File: config.mk
export PLATFORM = asap7
export DESIGN_NAME = des_key_rotator
export DESIGN_NICKNAME = d
export VERILOG_FILES = /design/src/rtl/des_key_rotator.sv
export SDC_FILE = /design/constraint.sdc
export NUM_CORES = 1
export LEC_CHECK = 0
export BUFFER_PORTS_ARGS = -buffer_cell BUFx4_ASAP7_75t_R
export CORE_UTILIZATION = 45
export CORNER = TC
export CTS_CLUSTER_DIAMETER = 40
export DETAILED_ROUTE_END_ITERATION = 12
export PLACE_DENSITY_LB_ADDON = 0.25
export SETUP_SLACK_MARGIN = 5.0
export SYNTH_ARGS = -nofsm -noshare
export SYNTH_HDL_FRONTEND = slang
export SYNTH_SLANG_ARGS = --single-unit
export TNS_END_PERCENT = 100
File: constraint.sdc
# times in ps, capacitances in fF
create_clock -name clk -period 715 [get_ports clk]
set_clock_uncertainty 5 [all_clocks]
set_input_delay 71.5 -clock clk [delete_from_list [all_inputs] [get_ports clk]]
set_output_delay 71.5 -clock clk [all_outputs]
set_load 2 [all_outputs]
File: src/rtl/des_key_rotator.sv
// des_key_rotator: sequential DES key-schedule engine streaming rotated C||D
// round values with valid/ready flow control and encrypt/decrypt modes.
module des_key_rotator #(
    parameter int          N         = 28,
    parameter int          ROUNDS    = 16,
    parameter logic [31:0] SHIFT_MAP = 32'h0000_7EFC,
    parameter int          RW        = $clog2(ROUNDS)
) (
    input  logic            clk,
    input  logic            rst_n,
    input  logic            key_valid,
    output logic            key_ready,
    input  logic [0:2*N-1]  key_in,
    input  logic            decrypt,
    input  logic            abort,
    output logic            sub_valid,
    input  logic            sub_ready,
    output logic [0:2*N-1]  sub_cd,
    output logic [RW-1:0]   sub_round,
    output logic            sub_last,
    output logic            busy
);
    typedef enum logic {IDLE, EMIT} state_t;

    state_t         state, state_nxt;
    logic           mode, accept, adv, fin, rot_mode;
    logic [RW-1:0]  rot_round;
    logic [1:0]     rot_k;
    logic [0:2*N-1] rot_src, rot_out;

    function automatic logic [0:N-1] rot_half(input logic [0:N-1] h, input logic [1:0] k, input logic r);
        return r ? (h >> k) | (h << (N - int'(k))) : (h << k) | (h >> (N - int'(k)));
    endfunction

    // Decrypt walks the encrypt schedule backwards: round 0 is the unrotated key.
    function automatic logic [1:0] shift_of(input logic [RW-1:0] r, input logic m);
        logic [4:0] e;
        e = m ? 5'(ROUNDS - int'(r)) : 5'(r);
        return (m && r == '0) ? 2'd0 : (SHIFT_MAP[e] ? 2'd2 : 2'd1);
    endfunction

    assign key_ready = state == IDLE;
    assign busy      = state != IDLE;
    assign sub_last  = sub_round == RW'(ROUNDS - 1);

    always_comb begin
        accept    = key_valid && state == IDLE && !abort;
        adv       = state == EMIT && sub_valid && sub_ready && !sub_last && !abort;
        fin       = state == EMIT && sub_valid && sub_ready && sub_last && !abort;
        rot_round = accept ? '0 : sub_round + RW'(1);
        rot_mode  = accept ? decrypt : mode;
        rot_src   = accept ? key_in : sub_cd;
        rot_k     = shift_of(rot_round, rot_mode);
        rot_out   = {rot_half(rot_src[0:N-1], rot_k, rot_mode), rot_half(rot_src[N:2*N-1], rot_k, rot_mode)};
        state_nxt = abort ? IDLE : accept ? EMIT : fin ? IDLE : state;
    end

    always_ff @(posedge clk or negedge rst_n) begin
        if (!rst_n) state <= IDLE;
        else        state <= state_nxt;
    end

    always_ff @(posedge clk or negedge rst_n) begin
        if (!rst_n) begin
            sub_valid <= 1'b0;
            sub_cd    <= '0;
            sub_round <= '0;
            mode      <= 1'b0;
        end else if (abort) begin
            sub_valid <= 1'b0;
            sub_round <= '0;
        end else if (accept) begin
            mode      <= decrypt;
            sub_cd    <= rot_out;
            sub_round <= '0;
            sub_valid <= 1'b1;
        end else if (adv) begin
            sub_cd    <= rot_out;
            sub_round <= rot_round;
        end else if (fin) begin
            sub_valid <= 1'b0;
        end
    end
endmodule

Word-level counts from Yosys, hierarchy flattened:

Memory sizes are Yosys's and may differ from the RTL's.
Index checks and enable logic that the tools add are counted.
Widths: inputs -> output; s select.

* logic and storage cells: 63
* register bits after elaboration: 63
* output and inout port bits: 64
* input port bits: 62
* memories: 1
* memory bits (read-only): 32

* bitwise gates (word level): 6
* add/subtract/negate cells: 3
* shift-type cells: 8
* order comparisons: 1
* equality and inequality tests: 2
* muxes and demuxes: 20
* reductions and logical operators: 17

Memory list
* (no name shown): words 32, width 1, rd ports 1, clocked after memory_dff 0, write ports 0, RTL line 39 `return (m && r == '0) ? 2'd0 : (SHIFT_MAP[e] ? 2'd2 : 2'd1);`

Operators by type and width (number)
* $mux 56: 3
* $or 28x28->28: 4
* $shl 28x32->28: 2
* $shr 28x32->28: 2
* $mux 28: 2
* $shl 28x2->28: 2
* $shr 28x2->28: 2
* $mux 4: 4
* $logic_and 1x1->1: 9
* $mux 1: 8
* $lt 5x6->1 const B: 1
* $reduce_bool 3->1: 2
* $sub 5x2->6 const A: 1
* $mux 5: 1
* $sub 5x4->5 const A: 1
* $add 4x1->4 const B: 1
* $eq 4x4->1 const B: 1
* $logic_not 4->1: 1
* $mux 2: 2
* $reduce_and 2->1: 2
* $ne 3x3->1 const B: 1
* $logic_not 1->1: 2
* $not 1->1: 2
* $reduce_bool 2->1: 1

Logic depth before layout (Yosys ltp):

Gate-level depths: netlist of run 1.

* depth in word-level cells: 16
* mapped depth: 10
* gate-level depth less buffers: 7

Worst setup path after synthesis of run 1:

No wires, ideal clock.

* path type: reg2reg
* start: reg state (netlist: busy)
* end: reg sub_cd[18] (netlist name)
* data arrival time: 313.0 ps
* path buffers: 1
* stages on the path, launching flop included: 8
* period minus slack after synthesis: 346.3 ps
* setup slack: 368.7 ps
* path through: DFFASRHQNx1 > AND2x4 > AO21x1 > OA211x2 > BUFx2 > OR4x1 > OA211x2 > AOI221x1

* word-level cells in the longest chain between the ends: 16

Ends and longest elaborated chain
* start, declared: RTL line 25 `state_t state, state_nxt;`
* start signal, assigned: RTL line 60 `else state <= state_nxt;`
* $not 1->1: RTL line 47 `accept = key_valid && state == IDLE && !abort;`
* $logic_and 1x1->1 (2 in series): RTL line 47
* $mux 4: RTL line 50 `rot_round = accept ? '0 : sub_round + RW'(1);`
* $sub 5x4->5: RTL line 38 `e = m ? 5'(ROUNDS - int'(r)) : 5'(r);`
* $mux 5: RTL line 38
* $mem_v2 32x1
* $mux 1 (implied by the code): RTL line 39
* $mux 2 (2 in series): RTL line 39
* $sub 5x2->6: RTL line 32 `return r ? (h >> k) | (h << (N - int'(k))) : (h << k) | (h >> (N - int'(k)));`
* $shr 28x32->28 or $shl 28x32->28 (tied branches): RTL line 32
* $or 28x28->28: RTL line 32
* $mux 28: RTL line 32
* $mux 56: RTL line 77 `end else if (adv) begin`
* $mux 56: RTL line 72 `end else if (accept) begin`
* end signal, assigned: RTL line 74 `sub_cd <= rot_out;`
* end signal, assigned: RTL line 78 `sub_cd <= rot_out;`
* end, declared: RTL line 18 `output logic [0:2*N-1] sub_cd,`

Parallel ways exist; a longest one is shown, timed or not. The select of a mux whose other input is x is not followed.
A chain may end at the register's enable or synchronous reset.

Worst setup path in the final report of run 1:

* start: in abort
* end: reg sub_cd[52] (netlist name)

* word-level cells in the longest chain between the ends: 15

Ends and longest elaborated chain
* start, declared: RTL line 15 `input logic abort,`
* $logic_not 1->1: RTL line 47, 48
* $logic_and 1x1->1: RTL line 47
* $mux 4: RTL line 50
* $sub 5x4->5: RTL line 38
* $mux 5: RTL line 38
* $mem_v2 32x1
* $mux 1 (implied by the code): RTL line 39
* $mux 2 (2 in series): RTL line 39
* $sub 5x2->6: RTL line 32
* $shr 28x32->28 or $shl 28x32->28 (tied branches): RTL line 32
* $or 28x28->28: RTL line 32
* $mux 28: RTL line 32
* $mux 56: RTL line 77
* $mux 56: RTL line 72

Parallel ways exist; a longest one is shown, timed or not. The select of a mux whose other input is x is not followed.

==> impl_results.html, run 1 <==
<table>
<tr><th>Metric</th><th>Value</th></tr>
<tr><th colspan="2">Synthesis</th></tr>
<tr><td>Cell types with the highest counts after synthesis</td><td>141 x OR3x1_ASAP7_75t_R, 72 x INVx1_ASAP7_75t_R, 62 x DFFASRHQNx1_ASAP7_75t_R, 60 x BUFx2_ASAP7_75t_R, 46 x OA211x2_ASAP7_75t_R</td></tr>
<tr><td>Synthesized instance count</td><td>695</td></tr>
<tr><td>Area share of the largest cell type after synthesis</td><td>28.1%</td></tr>
<tr><td>Yosys cell types</td><td>34</td></tr>
<tr><td>Sequential cell area fraction in the yosys report</td><td>28.1%</td></tr>
<tr><td>Top post-synthesis cells by area</td><td>DFFASRHQNx1_ASAP7_75t_R 28%, OR3x1_ASAP7_75t_R 15%, OA211x2_ASAP7_75t_R 6.4%</td></tr>
<tr><td>Ys async rst share</td><td>100%</td></tr>
<tr><td>Mapped Avg Cell Area</td><td>0.120 um^2</td></tr>
<tr><td>Post-synth top area cell</td><td>DFFASRHQNx1_ASAP7_75t_R</td></tr>
<tr><td>Synthesis-stage register bit count</td><td>62</td></tr>
<tr><td>Netlist Area Pre-Place</td><td>83.6 um^2</td></tr>
<tr><td>Top_reg_cell synth</td><td>DFFASRHQNx1_ASAP7_75t_R</td></tr>
<tr><td>Yosys warns</td><td>1</td></tr>
<tr><td>Count leader, synth</td><td>OR3x1_ASAP7_75t_R</td></tr>
<tr><th colspan="2">Critical path</th></tr>
<tr><td>Critical path arrival</td><td>570 ps</td></tr>
<tr><td>Maximum fanout count along the critical path</td><td>102</td></tr>
<tr><td>Startpoint kind of the worst setup timing path</td><td>input port</td></tr>
<tr><td>Worst setup path startpoint</td><td>abort</td></tr>
<tr><td>CP required</td><td>754 ps</td></tr>
<tr><td>Sequence of cells on the critical path</td><td>BUFx4 -&gt; INVx1 -&gt; AND2x2 -&gt; BUFx6f -&gt; OA211x2 -&gt; OR4x1 -&gt; AO32x1 -&gt; AOI21x1</td></tr>
<tr><td>Sort of element at the end of the critical path</td><td>register</td></tr>
<tr><td>Crit Path Category</td><td>in2reg</td></tr>
<tr><td>Instance count on the critical path</td><td>8</td></tr>
<tr><td>Reg2Reg Launch Point</td><td>busy</td></tr>
<tr><td>Delay of the slowest cell on the worst path</td><td>109 ps</td></tr>
<tr><td>FF-to-FF path depth</td><td>8</td></tr>
<tr><td>Combined buffer and inverter count along the critical path</td><td>3</td></tr>
<tr><td>Dominant delay contributor by cell family on the critical path</td><td>compound AO/OA/AOI/OAI gates</td></tr>
<tr><td>Destination of the critical timing path</td><td>sub_cd[52]</td></tr>
<tr><td>Slowest cell on crit path</td><td>OA211x2_ASAP7_75t_R</td></tr>
<tr><td>Setup slack on the worst flop-to-flop path</td><td>205 ps</td></tr>
<tr><td>Crit Reg-Reg Endpoint</td><td>sub_cd[24]</td></tr>
<tr><th colspan="2">Power</th></tr>
<tr><td>Net Sw Frac</td><td>40.4%</td></tr>
<tr><td>Total internal power</td><td>0.000438 W</td></tr>
<tr><td>Maximum resistive drop on vdd</td><td>0.00174 V</td></tr>
<tr><td>Switching power</td><td>0.000297 W</td></tr>
<tr><td>Clock share of power</td><td>12.2%</td></tr>
<tr><td>Comb pwr share</td><td>57.8%</td></tr>
<tr><td>Power density relative to cell area</td><td>7420 nW/um^2</td></tr>
<tr><td>Overall power of the completed layout</td><td>0.000735 W</td></tr>
<tr><td>Proportion of power drawn by flip-flops and latches</td><td>30.0%</td></tr>
<tr><td>Leakage power figure</td><td>77.5 nW</td></tr>
<tr><th colspan="2">CTS</th></tr>
<tr><td>Maximum level of the CTS H-tree</td><td>3</td></tr>
<tr><td># Post-CTS Setup Buffers</td><td>0</td></tr>
<tr><td>Clock Tree Root</td><td>BUFx4_ASAP7_75t_R</td></tr>
<tr><td>Gates resized, CTS repair</td><td>0</td></tr>
<tr><td>Number of buffers on the longest clock path</td><td>2</td></tr>
<tr><td>Clock tree from TritonCTS</td><td>done</td></tr>
<tr><td>Clock Sink Count</td><td>62</td></tr>
<tr><td>Cts hold-fix bufs</td><td>0</td></tr>
<tr><td>Number of buffers inserted during clock tree synthesis</td><td>9</td></tr>
<tr><td>Clock input transition at the sequential cells of the worst setup and hold paths</td><td>20 ps</td></tr>
<tr><td>Worst-Skew Late Latency</td><td>64 ps</td></tr>
<tr><th colspan="2">Detailed routing</th></tr>
<tr><td>Length of routed M4 wiring</td><td>362 um</td></tr>
<tr><td>Vias per cell</td><td>8.65</td></tr>
<tr><td>Final WL</td><td>2460 um</td></tr>
<tr><td>Drt pass-1 iters</td><td>4</td></tr>
<tr><td>Total length of routed M3 wires</td><td>1170 um</td></tr>
<tr><td>1st-iter DRT viols</td><td>269</td></tr>
<tr><td>Antenna Nets Post-Route</td><td>0</td></tr>
<tr><td>M2 Routed Length</td><td>820 um</td></tr>
<tr><td>Vias after detailed routing</td><td>8084</td></tr>
<tr><td>Routed wirelength normalized by instance count</td><td>2.64 um</td></tr>
<tr><td>DR DRC count</td><td>0</td></tr>
<tr><th colspan="2">STA</th></tr>
<tr><td>Final setup viols</td><td>0</td></tr>
<tr><td>Slew at the pin closest to its max-slew limit</td><td>340 ps</td></tr>
<tr><td>Count of final hold-check violations</td><td>0</td></tr>
<tr><td>Worst slew margin relative to its limit</td><td>-6.16%</td></tr>
<tr><td>Period utilization</td><td>74.3%</td></tr>
<tr><td>Total negative slack for setup checks</td><td>0 ps</td></tr>
<tr><td>Clock period minus worst slack</td><td>531 ps</td></tr>
<tr><td>Final Max Tran Viols</td><td>35</td></tr>
<tr><td>RSZ-0062 raised after global routing</td><td>false</td></tr>
<tr><td>Max Fclk</td><td>1880 MHz</td></tr>
<tr><td>Worst hold-check slack</td><td>28.2 ps</td></tr>
<tr><th colspan="2">Layout</th></tr>
<tr><td>Footprint of the flip-flops and latches</td><td>23.5 um^2</td></tr>
<tr><td>Count of fill cells added during filler insertion</td><td>1035</td></tr>
<tr><td>Fraction of final layout cells sized beyond drive strength 1</td><td>29.9%</td></tr>
<tr><td>Fin util</td><td>54.2%</td></tr>
<tr><td>Layout overhead on the synthesized area</td><td>18.5%</td></tr>
<tr><td>Multi-input gate area</td><td>51.3 um^2</td></tr>
<tr><td>Total number of nets in the final design</td><td>892</td></tr>
<tr><td>Total inserted antenna cells</td><td>0</td></tr>
<tr><th colspan="2">Global route</th></tr>
<tr><td>Pin count of the biggest net entering global routing</td><td>103</td></tr>
<tr><td>Global-route wire length before repair</td><td>3770 um</td></tr>
<tr><td>Number of global-route vias before repair</td><td>7196</td></tr>
<tr><td>Remaining Overflow, GRT</td><td>0</td></tr>
<tr><td>Gr usage total</td><td>12.0%</td></tr>
<tr><th colspan="2">Outcome</th></tr>
<tr><td>Run status</td><td>complete, but fails checks</td></tr>
<tr><td>Violated checks</td><td>max-slew violations</td></tr>
<tr><th colspan="2">Die</th></tr>
<tr><td>Core box area</td><td>183 um^2</td></tr>
<tr><td>Floorplan die height</td><td>15.6 um</td></tr>
<tr><td>Cell row count</td><td>50</td></tr>
<tr><td>Die span in x</td><td>15.6 um</td></tr>
<tr><td>Starting utilization of the core area</td><td>45.7%</td></tr>
<tr><td>Die Area</td><td>244 um^2</td></tr>
<tr><td>Io pins</td><td>126</td></tr>
<tr><th colspan="2">Job</th></tr>
<tr><td>Number of maximum-capacitance constraint violations</td><td>0</td></tr>
<tr><th colspan="2">Placement</th></tr>
<tr><td>Final Wtd Congestion</td><td>0.565</td></tr>
<tr><td>Count of port buffers added during placement</td><td>125</td></tr>
<tr><td>Detailed placement HPWL</td><td>1660 um</td></tr>
<tr><th colspan="2">Hold path</th></tr>
<tr><td>Hold WC Path Type</td><td>in2async</td></tr>
</table>
## area by class of cell
type / instances / share of cell area [%]
Tap cell: 100 / 2.94
Multi-Input combinational cell: 490 / 51.8
Clock buffer: 15 / 1.94
Sequential cell: 62 / 23.7
Inverter: 73 / 3.25
Tie cell: 62 / 2.74
Clock inverter: 1 / 0.0883
Timing Repair Buffer: 132 / 13.6
## per-stage QoR
| stage | instances | instance area, um^2 | worst slack (ps) |
|---|---|---|---|
| floorplan | 756 | 86.3 | 369 |
| global placement | 919 | 97.1 | 207 |
| detailed placement | 919 | 97.1 | 199 |
| CTS | 935 | 99.1 | 222 |
| global route | 935 | 99.1 | 194 |
| finish | 935 | 99.1 | 184 |
## cells by family after synthesis
kind of cell | Yosys count | share of synthesized area [%]
buf+inv | 142 | 10.5
simple gates | 259 | 27.8
other cells | 1 | 0.0523
compound gates | 230 | 33.3
flops | 62 | 28.1
xor+xnor | 1 | 0.192
## flip-flops by register name (all words and copies together) (netlist names)
register   cells
mode           1
sub_cd        56
busy           1
sub_round      4
## power groups by stage
stage	Sequential, W	Clock, W	Combinational (W)
2_1_floorplan	0.000213	0	0.000302
3_3_place_gp	0.000222	0	0.000418
3_5_place_dp	0.000223	0	0.000422
4_1_cts	0.000220	0.0000898	0.000423
5_1_grt	0.000224	0.0000934	0.000441
6_report	0.000221	0.0000895	0.000425
## routing by layer
layer / share of wire, % / track usage (%)
M7: 0 / 0
M6: 0 / 0
M5: 4.3 / 3.78
M4: 15 / 3.91
M3: 48 / 23.3
M2: 33 / 27.7
## worst min path at each step
stage | depth (start not counted) | endpoint | slack (ps) | start
finish | 1 | sub_cd[30] | 28 | rst_n
global route | 1 | sub_cd[32] | 30 | rst_n
CTS | 1 | sub_cd[23] | 32 | rst_n
detailed placement | 1 | sub_cd[26] | 57 | sub_cd[26]
global placement | 1 | sub_cd[54] | 57 | sub_cd[54]
floorplan | 0 | busy | 45 | rst_n
## placed cells by master (no fill, tap or decap), types with 2 or more instances in the layout
master                     n
AND3x1_ASAP7_75t_R        18
INVx1_ASAP7_75t_R         72
AOI221x1_ASAP7_75t_R      10
OR3x1_ASAP7_75t_R        141
AOI211x1_ASAP7_75t_R      12
AND2x2_ASAP7_75t_R        19
AND4x1_ASAP7_75t_R        23
AO32x1_ASAP7_75t_R        30
AOI21x1_ASAP7_75t_R       24
OA21x2_ASAP7_75t_R        24
BUFx10_ASAP7_75t_R         2
OR4x1_ASAP7_75t_R         14
NAND2x1_ASAP7_75t_R       10
AOI22x1_ASAP7_75t_R        3
OAI21x1_ASAP7_75t_R       44
AO21x1_ASAP7_75t_R        25
BUFx4_ASAP7_75t_R        134
TIEHIx1_ASAP7_75t_R       62
OR2x2_ASAP7_75t_R          5
BUFx3_ASAP7_75t_R          6
DFFASRHQNx1_ASAP7_75t_R   62
OA211x2_ASAP7_75t_R       46
BUFx8_ASAP7_75t_R          3
NOR2x1_ASAP7_75t_R        28
AO221x1_ASAP7_75t_R        5
OAI22x1_ASAP7_75t_R        2
(Power assumes the default switching activity.)
==> run 2: changes to the inputs <==
- clock period: 715 -> 500 ps (I/O delays scaled with it)
==> run 2 against run 1 <==
Against the previous run: the flow now finishes without violations; via count is 0.67% lower; highest routed layer unchanged; setup slack worse by 140 ps; critical endpoint unchanged; global-route usage is 0.075 points lower; sequential power is 43% higher.
==> impl_results.html, run 2 (synthesis results as in run 1) <==
<table>
<tr><th>Metric</th><th>Value</th></tr>
<tr><th colspan="2">Layout</th></tr>
<tr><td>Commonest cells after routing, fill and taps aside</td><td>141 x OR3x1_ASAP7_75t_R, 134 x BUFx4_ASAP7_75t_R, 72 x INVx1_ASAP7_75t_R, 62 x DFFASRHQNx1_ASAP7_75t_R, 62 x TIEHIx1_ASAP7_75t_R</td></tr>
<tr><td>Footprint of the flip-flops and latches</td><td>23.5 um^2 (unchanged)</td></tr>
<tr><td>Multi-input gate area</td><td>51.3 um^2 (unchanged)</td></tr>
<tr><td>Count of fill cells added during filler insertion</td><td>1039 (+0.39%)</td></tr>
<tr><td>Number of flip-flops under the largest register name</td><td>56 (unchanged)</td></tr>
<tr><td>Total inserted antenna cells</td><td>0 (unchanged)</td></tr>
<tr><td>Layout overhead on the synthesized area</td><td>19.9%</td></tr>
<tr><td>Count of non-filler cells in the finished layout</td><td>945 (+1.1%)</td></tr>
<tr><td>Registers with the most flip-flops</td><td>sub_cd (56), sub_round (4)</td></tr>
<tr><td>Register bank with the most flops</td><td>sub_cd</td></tr>
<tr><td>Total number of nets in the final design</td><td>902 (+1.1%)</td></tr>
<tr><td>Fraction of final layout cells sized beyond drive strength 1</td><td>30.8% (+0.83 points)</td></tr>
<tr><td>Most common library cell in the layout ignoring fill and taps</td><td>OR3x1_ASAP7_75t_R</td></tr>
<tr><th colspan="2">Critical path</th></tr>
<tr><td>Setup slack on the worst flop-to-flop path</td><td>43 ps (-162 ps)</td></tr>
<tr><td>Reg2Reg Launch Point</td><td>busy</td></tr>
<tr><td>Critical path arrival</td><td>498 ps (-72 ps)</td></tr>
<tr><td>Sort of element at the end of the critical path</td><td>register</td></tr>
<tr><td>Maximum fanout count along the critical path</td><td>102 (unchanged)</td></tr>
<tr><td>FF-to-FF path depth</td><td>7 (-1)</td></tr>
<tr><td>Worst setup path startpoint</td><td>busy</td></tr>
<tr><td>CP required</td><td>541 ps (-213 ps)</td></tr>
<tr><td>Crit Reg-Reg Endpoint</td><td>sub_cd[52]</td></tr>
<tr><td>Crit Path Category</td><td>reg2reg</td></tr>
<tr><td>Startpoint kind of the worst setup timing path</td><td>register</td></tr>
<tr><th colspan="2">Placement</th></tr>
<tr><td>Instance count after placement with tap cells included</td><td>928 (+0.98%)</td></tr>
<tr><td>Count of port buffers added during placement</td><td>125 (unchanged)</td></tr>
<tr><td>Detailed placement HPWL</td><td>1720 um (+3.4%)</td></tr>
<tr><td>Final Wtd Congestion</td><td>0.564 (about the same)</td></tr>
<tr><td>Pre-CTS setup slack</td><td>69.9 ps (-129 ps)</td></tr>
<tr><th colspan="2">STA</th></tr>
<tr><td>Final Max Tran Viols</td><td>0 (-100%)</td></tr>
<tr><td>Total negative slack for setup checks</td><td>0 ps (unchanged)</td></tr>
<tr><td>Max Fclk</td><td>2190 MHz</td></tr>
<tr><td>Setup WS post-layout</td><td>42.7 ps (-141 ps)</td></tr>
<tr><td>Worst hold-check slack</td><td>5.59 ps (-22.6 ps)</td></tr>
<tr><td>Slew at the pin closest to its max-slew limit</td><td>289 ps (-51.1 ps)</td></tr>
<tr><td>Count of final hold-check violations</td><td>0 (unchanged)</td></tr>
<tr><td>Clock period minus worst slack</td><td>457 ps</td></tr>
<tr><td>Worst slew margin relative to its limit</td><td>9.80% (+16 points)</td></tr>
<tr><td>Final setup viols</td><td>0 (unchanged)</td></tr>
<tr><td>Period utilization</td><td>91.5%</td></tr>
<tr><td>RSZ-0062 raised after global routing</td><td>false</td></tr>
<tr><th colspan="2">Detailed routing</th></tr>
<tr><td>Antenna Nets Post-Route</td><td>0 (unchanged)</td></tr>
<tr><td>Vias after detailed routing</td><td>8030 (-0.67%)</td></tr>
<tr><td>Vias per cell</td><td>8.50 (-1.7%)</td></tr>
<tr><td>Drt pass-1 iters</td><td>4 (unchanged)</td></tr>
<tr><td>1st-iter DRT viols</td><td>357 (+33%)</td></tr>
<tr><td>Final WL</td><td>2460 um (-0.20%)</td></tr>
<tr><td>Routed wirelength normalized by instance count</td><td>2.60 um (-1.3%)</td></tr>
<tr><td>DR DRC count</td><td>0 (unchanged)</td></tr>
<tr><th colspan="2">Hold path</th></tr>
<tr><td>Hold WC Path Type</td><td>in2async</td></tr>
<tr><th colspan="2">Die</th></tr>
<tr><td>Die span in x</td><td>15.6 um (unchanged)</td></tr>
<tr><td>Io pins</td><td>126 (unchanged)</td></tr>
<tr><td>Core box area</td><td>183 um^2 (unchanged)</td></tr>
<tr><td>Cell row count</td><td>50 (unchanged)</td></tr>
<tr><td>Starting utilization of the core area</td><td>45.7% (unchanged)</td></tr>
<tr><td>Die Area</td><td>244 um^2 (unchanged)</td></tr>
<tr><td>Floorplan die height</td><td>15.6 um (unchanged)</td></tr>
<tr><th colspan="2">CTS</th></tr>
<tr><td>Number of buffers inserted during clock tree synthesis</td><td>9 (unchanged)</td></tr>
<tr><td>Maximum level of the CTS H-tree</td><td>3 (unchanged)</td></tr>
<tr><td>Number of buffers on the longest clock path</td><td>2 (unchanged)</td></tr>
<tr><td>Clock input transition at the sequential cells of the worst setup and hold paths</td><td>23 ps (+3 ps)</td></tr>
<tr><td>Clock Sink Count</td><td>62 (unchanged)</td></tr>
<tr><td>Worst-Skew Late Latency</td><td>63 ps (about the same)</td></tr>
<tr><td>Clock Tree Root</td><td>BUFx4_ASAP7_75t_R</td></tr>
<tr><td>Gates resized, CTS repair</td><td>0 (unchanged)</td></tr>
<tr><td>Clock tree from TritonCTS</td><td>done</td></tr>
<tr><th colspan="2">Global route</th></tr>
<tr><td>Global-route wire length before repair</td><td>3790 um (+0.48%)</td></tr>
<tr><td>Number of global-route vias before repair</td><td>7366 (+2.4%)</td></tr>
<tr><td>Remaining Overflow, GRT</td><td>0 (unchanged)</td></tr>
<tr><td>Pin count of the biggest net entering global routing</td><td>103 (unchanged)</td></tr>
<tr><td>Gr usage total</td><td>11.9% (-0.075 points)</td></tr>
<tr><th colspan="2">Power</th></tr>
<tr><td>Leakage power figure</td><td>79.7 nW (+2.9%)</td></tr>
<tr><td>Maximum resistive drop on vdd</td><td>0.00241 V (+38%)</td></tr>
<tr><td>Power density relative to cell area</td><td>10500 nW/um^2 (+42%)</td></tr>
<tr><th colspan="2">Outcome</th></tr>
<tr><td>Run status</td><td>complete, no violations</td></tr>
<tr><th colspan="2">Job</th></tr>
<tr><td>Number of maximum-capacitance constraint violations</td><td>0 (unchanged)</td></tr>
</table>
## run 2: metal layers
metal  up-vias  wire length, um  global-route usage (%)
M7           -                0                       0
M5           0               85                    3.18
M4         111              327                    2.64
M3         832             1230                    24.8
M6           0                0                       0
M1        2800                -                       -
M2        4287              814                    27.3
## run 2: through the flow
stage	total power (W)	utilization (%)	cell area, um^2
CTS	0.00105	54.8	100
floorplan	0.000737	-	86.3
finish	0.00106	54.8	100
global placement	0.000922	53.6	98.2
detailed placement	0.000926	53.6	98.2
global route	0.00109	54.8	100
## run 2: area by class of cell
class	count	share of cell area, %
clock buffer	15	1.95
clock inverter	1	0.0727
inverter	73	3.21
multi-input combinational	490	51.2
sequential	62	23.4
tap	100	2.91
tie	62	2.71
timing repair buffer	142	14.5
## run 2: critical path: stages, from the launching register on
cell                     delay (ps)
DFFASRHQNx1_ASAP7_75t_R          82
AND2x4_ASAP7_75t_R               39
AND2x2_ASAP7_75t_R               25
BUFx6f_ASAP7_75t_R               34
OA211x2_ASAP7_75t_R              96
OR4x1_ASAP7_75t_R                39
AO32x1_ASAP7_75t_R               34
AOI21x1_ASAP7_75t_R              14
## run 2: worst max path at each step
stage	slack, ps	end	depth (start not counted)
6_report	43	sub_cd[52]	7
2_1_floorplan	154	sub_cd[18]	7
5_1_grt	60	sub_cd[20]	8
3_3_place_gp	80	sub_cd[55]	8
4_1_cts	74	sub_cd[20]	8
3_5_place_dp	70	sub_cd[55]	8
## run 2: timing repair
action | CTS | global route
hold buffers | 1 | 0
hold endpoints to repair | 1 | 0
setup buffers | 0 | 0
## run 2: power breakdown
group | switching, W | internal (W) | leakage, nW
Clock | 0.0000574 | 0.0000732 | 2.62
Sequential | 0.0000685 | 0.000247 | 11.6
Combinational | 0.000301 | 0.000309 | 65.4
Total | 0.000427 | 0.000630 | 79.7
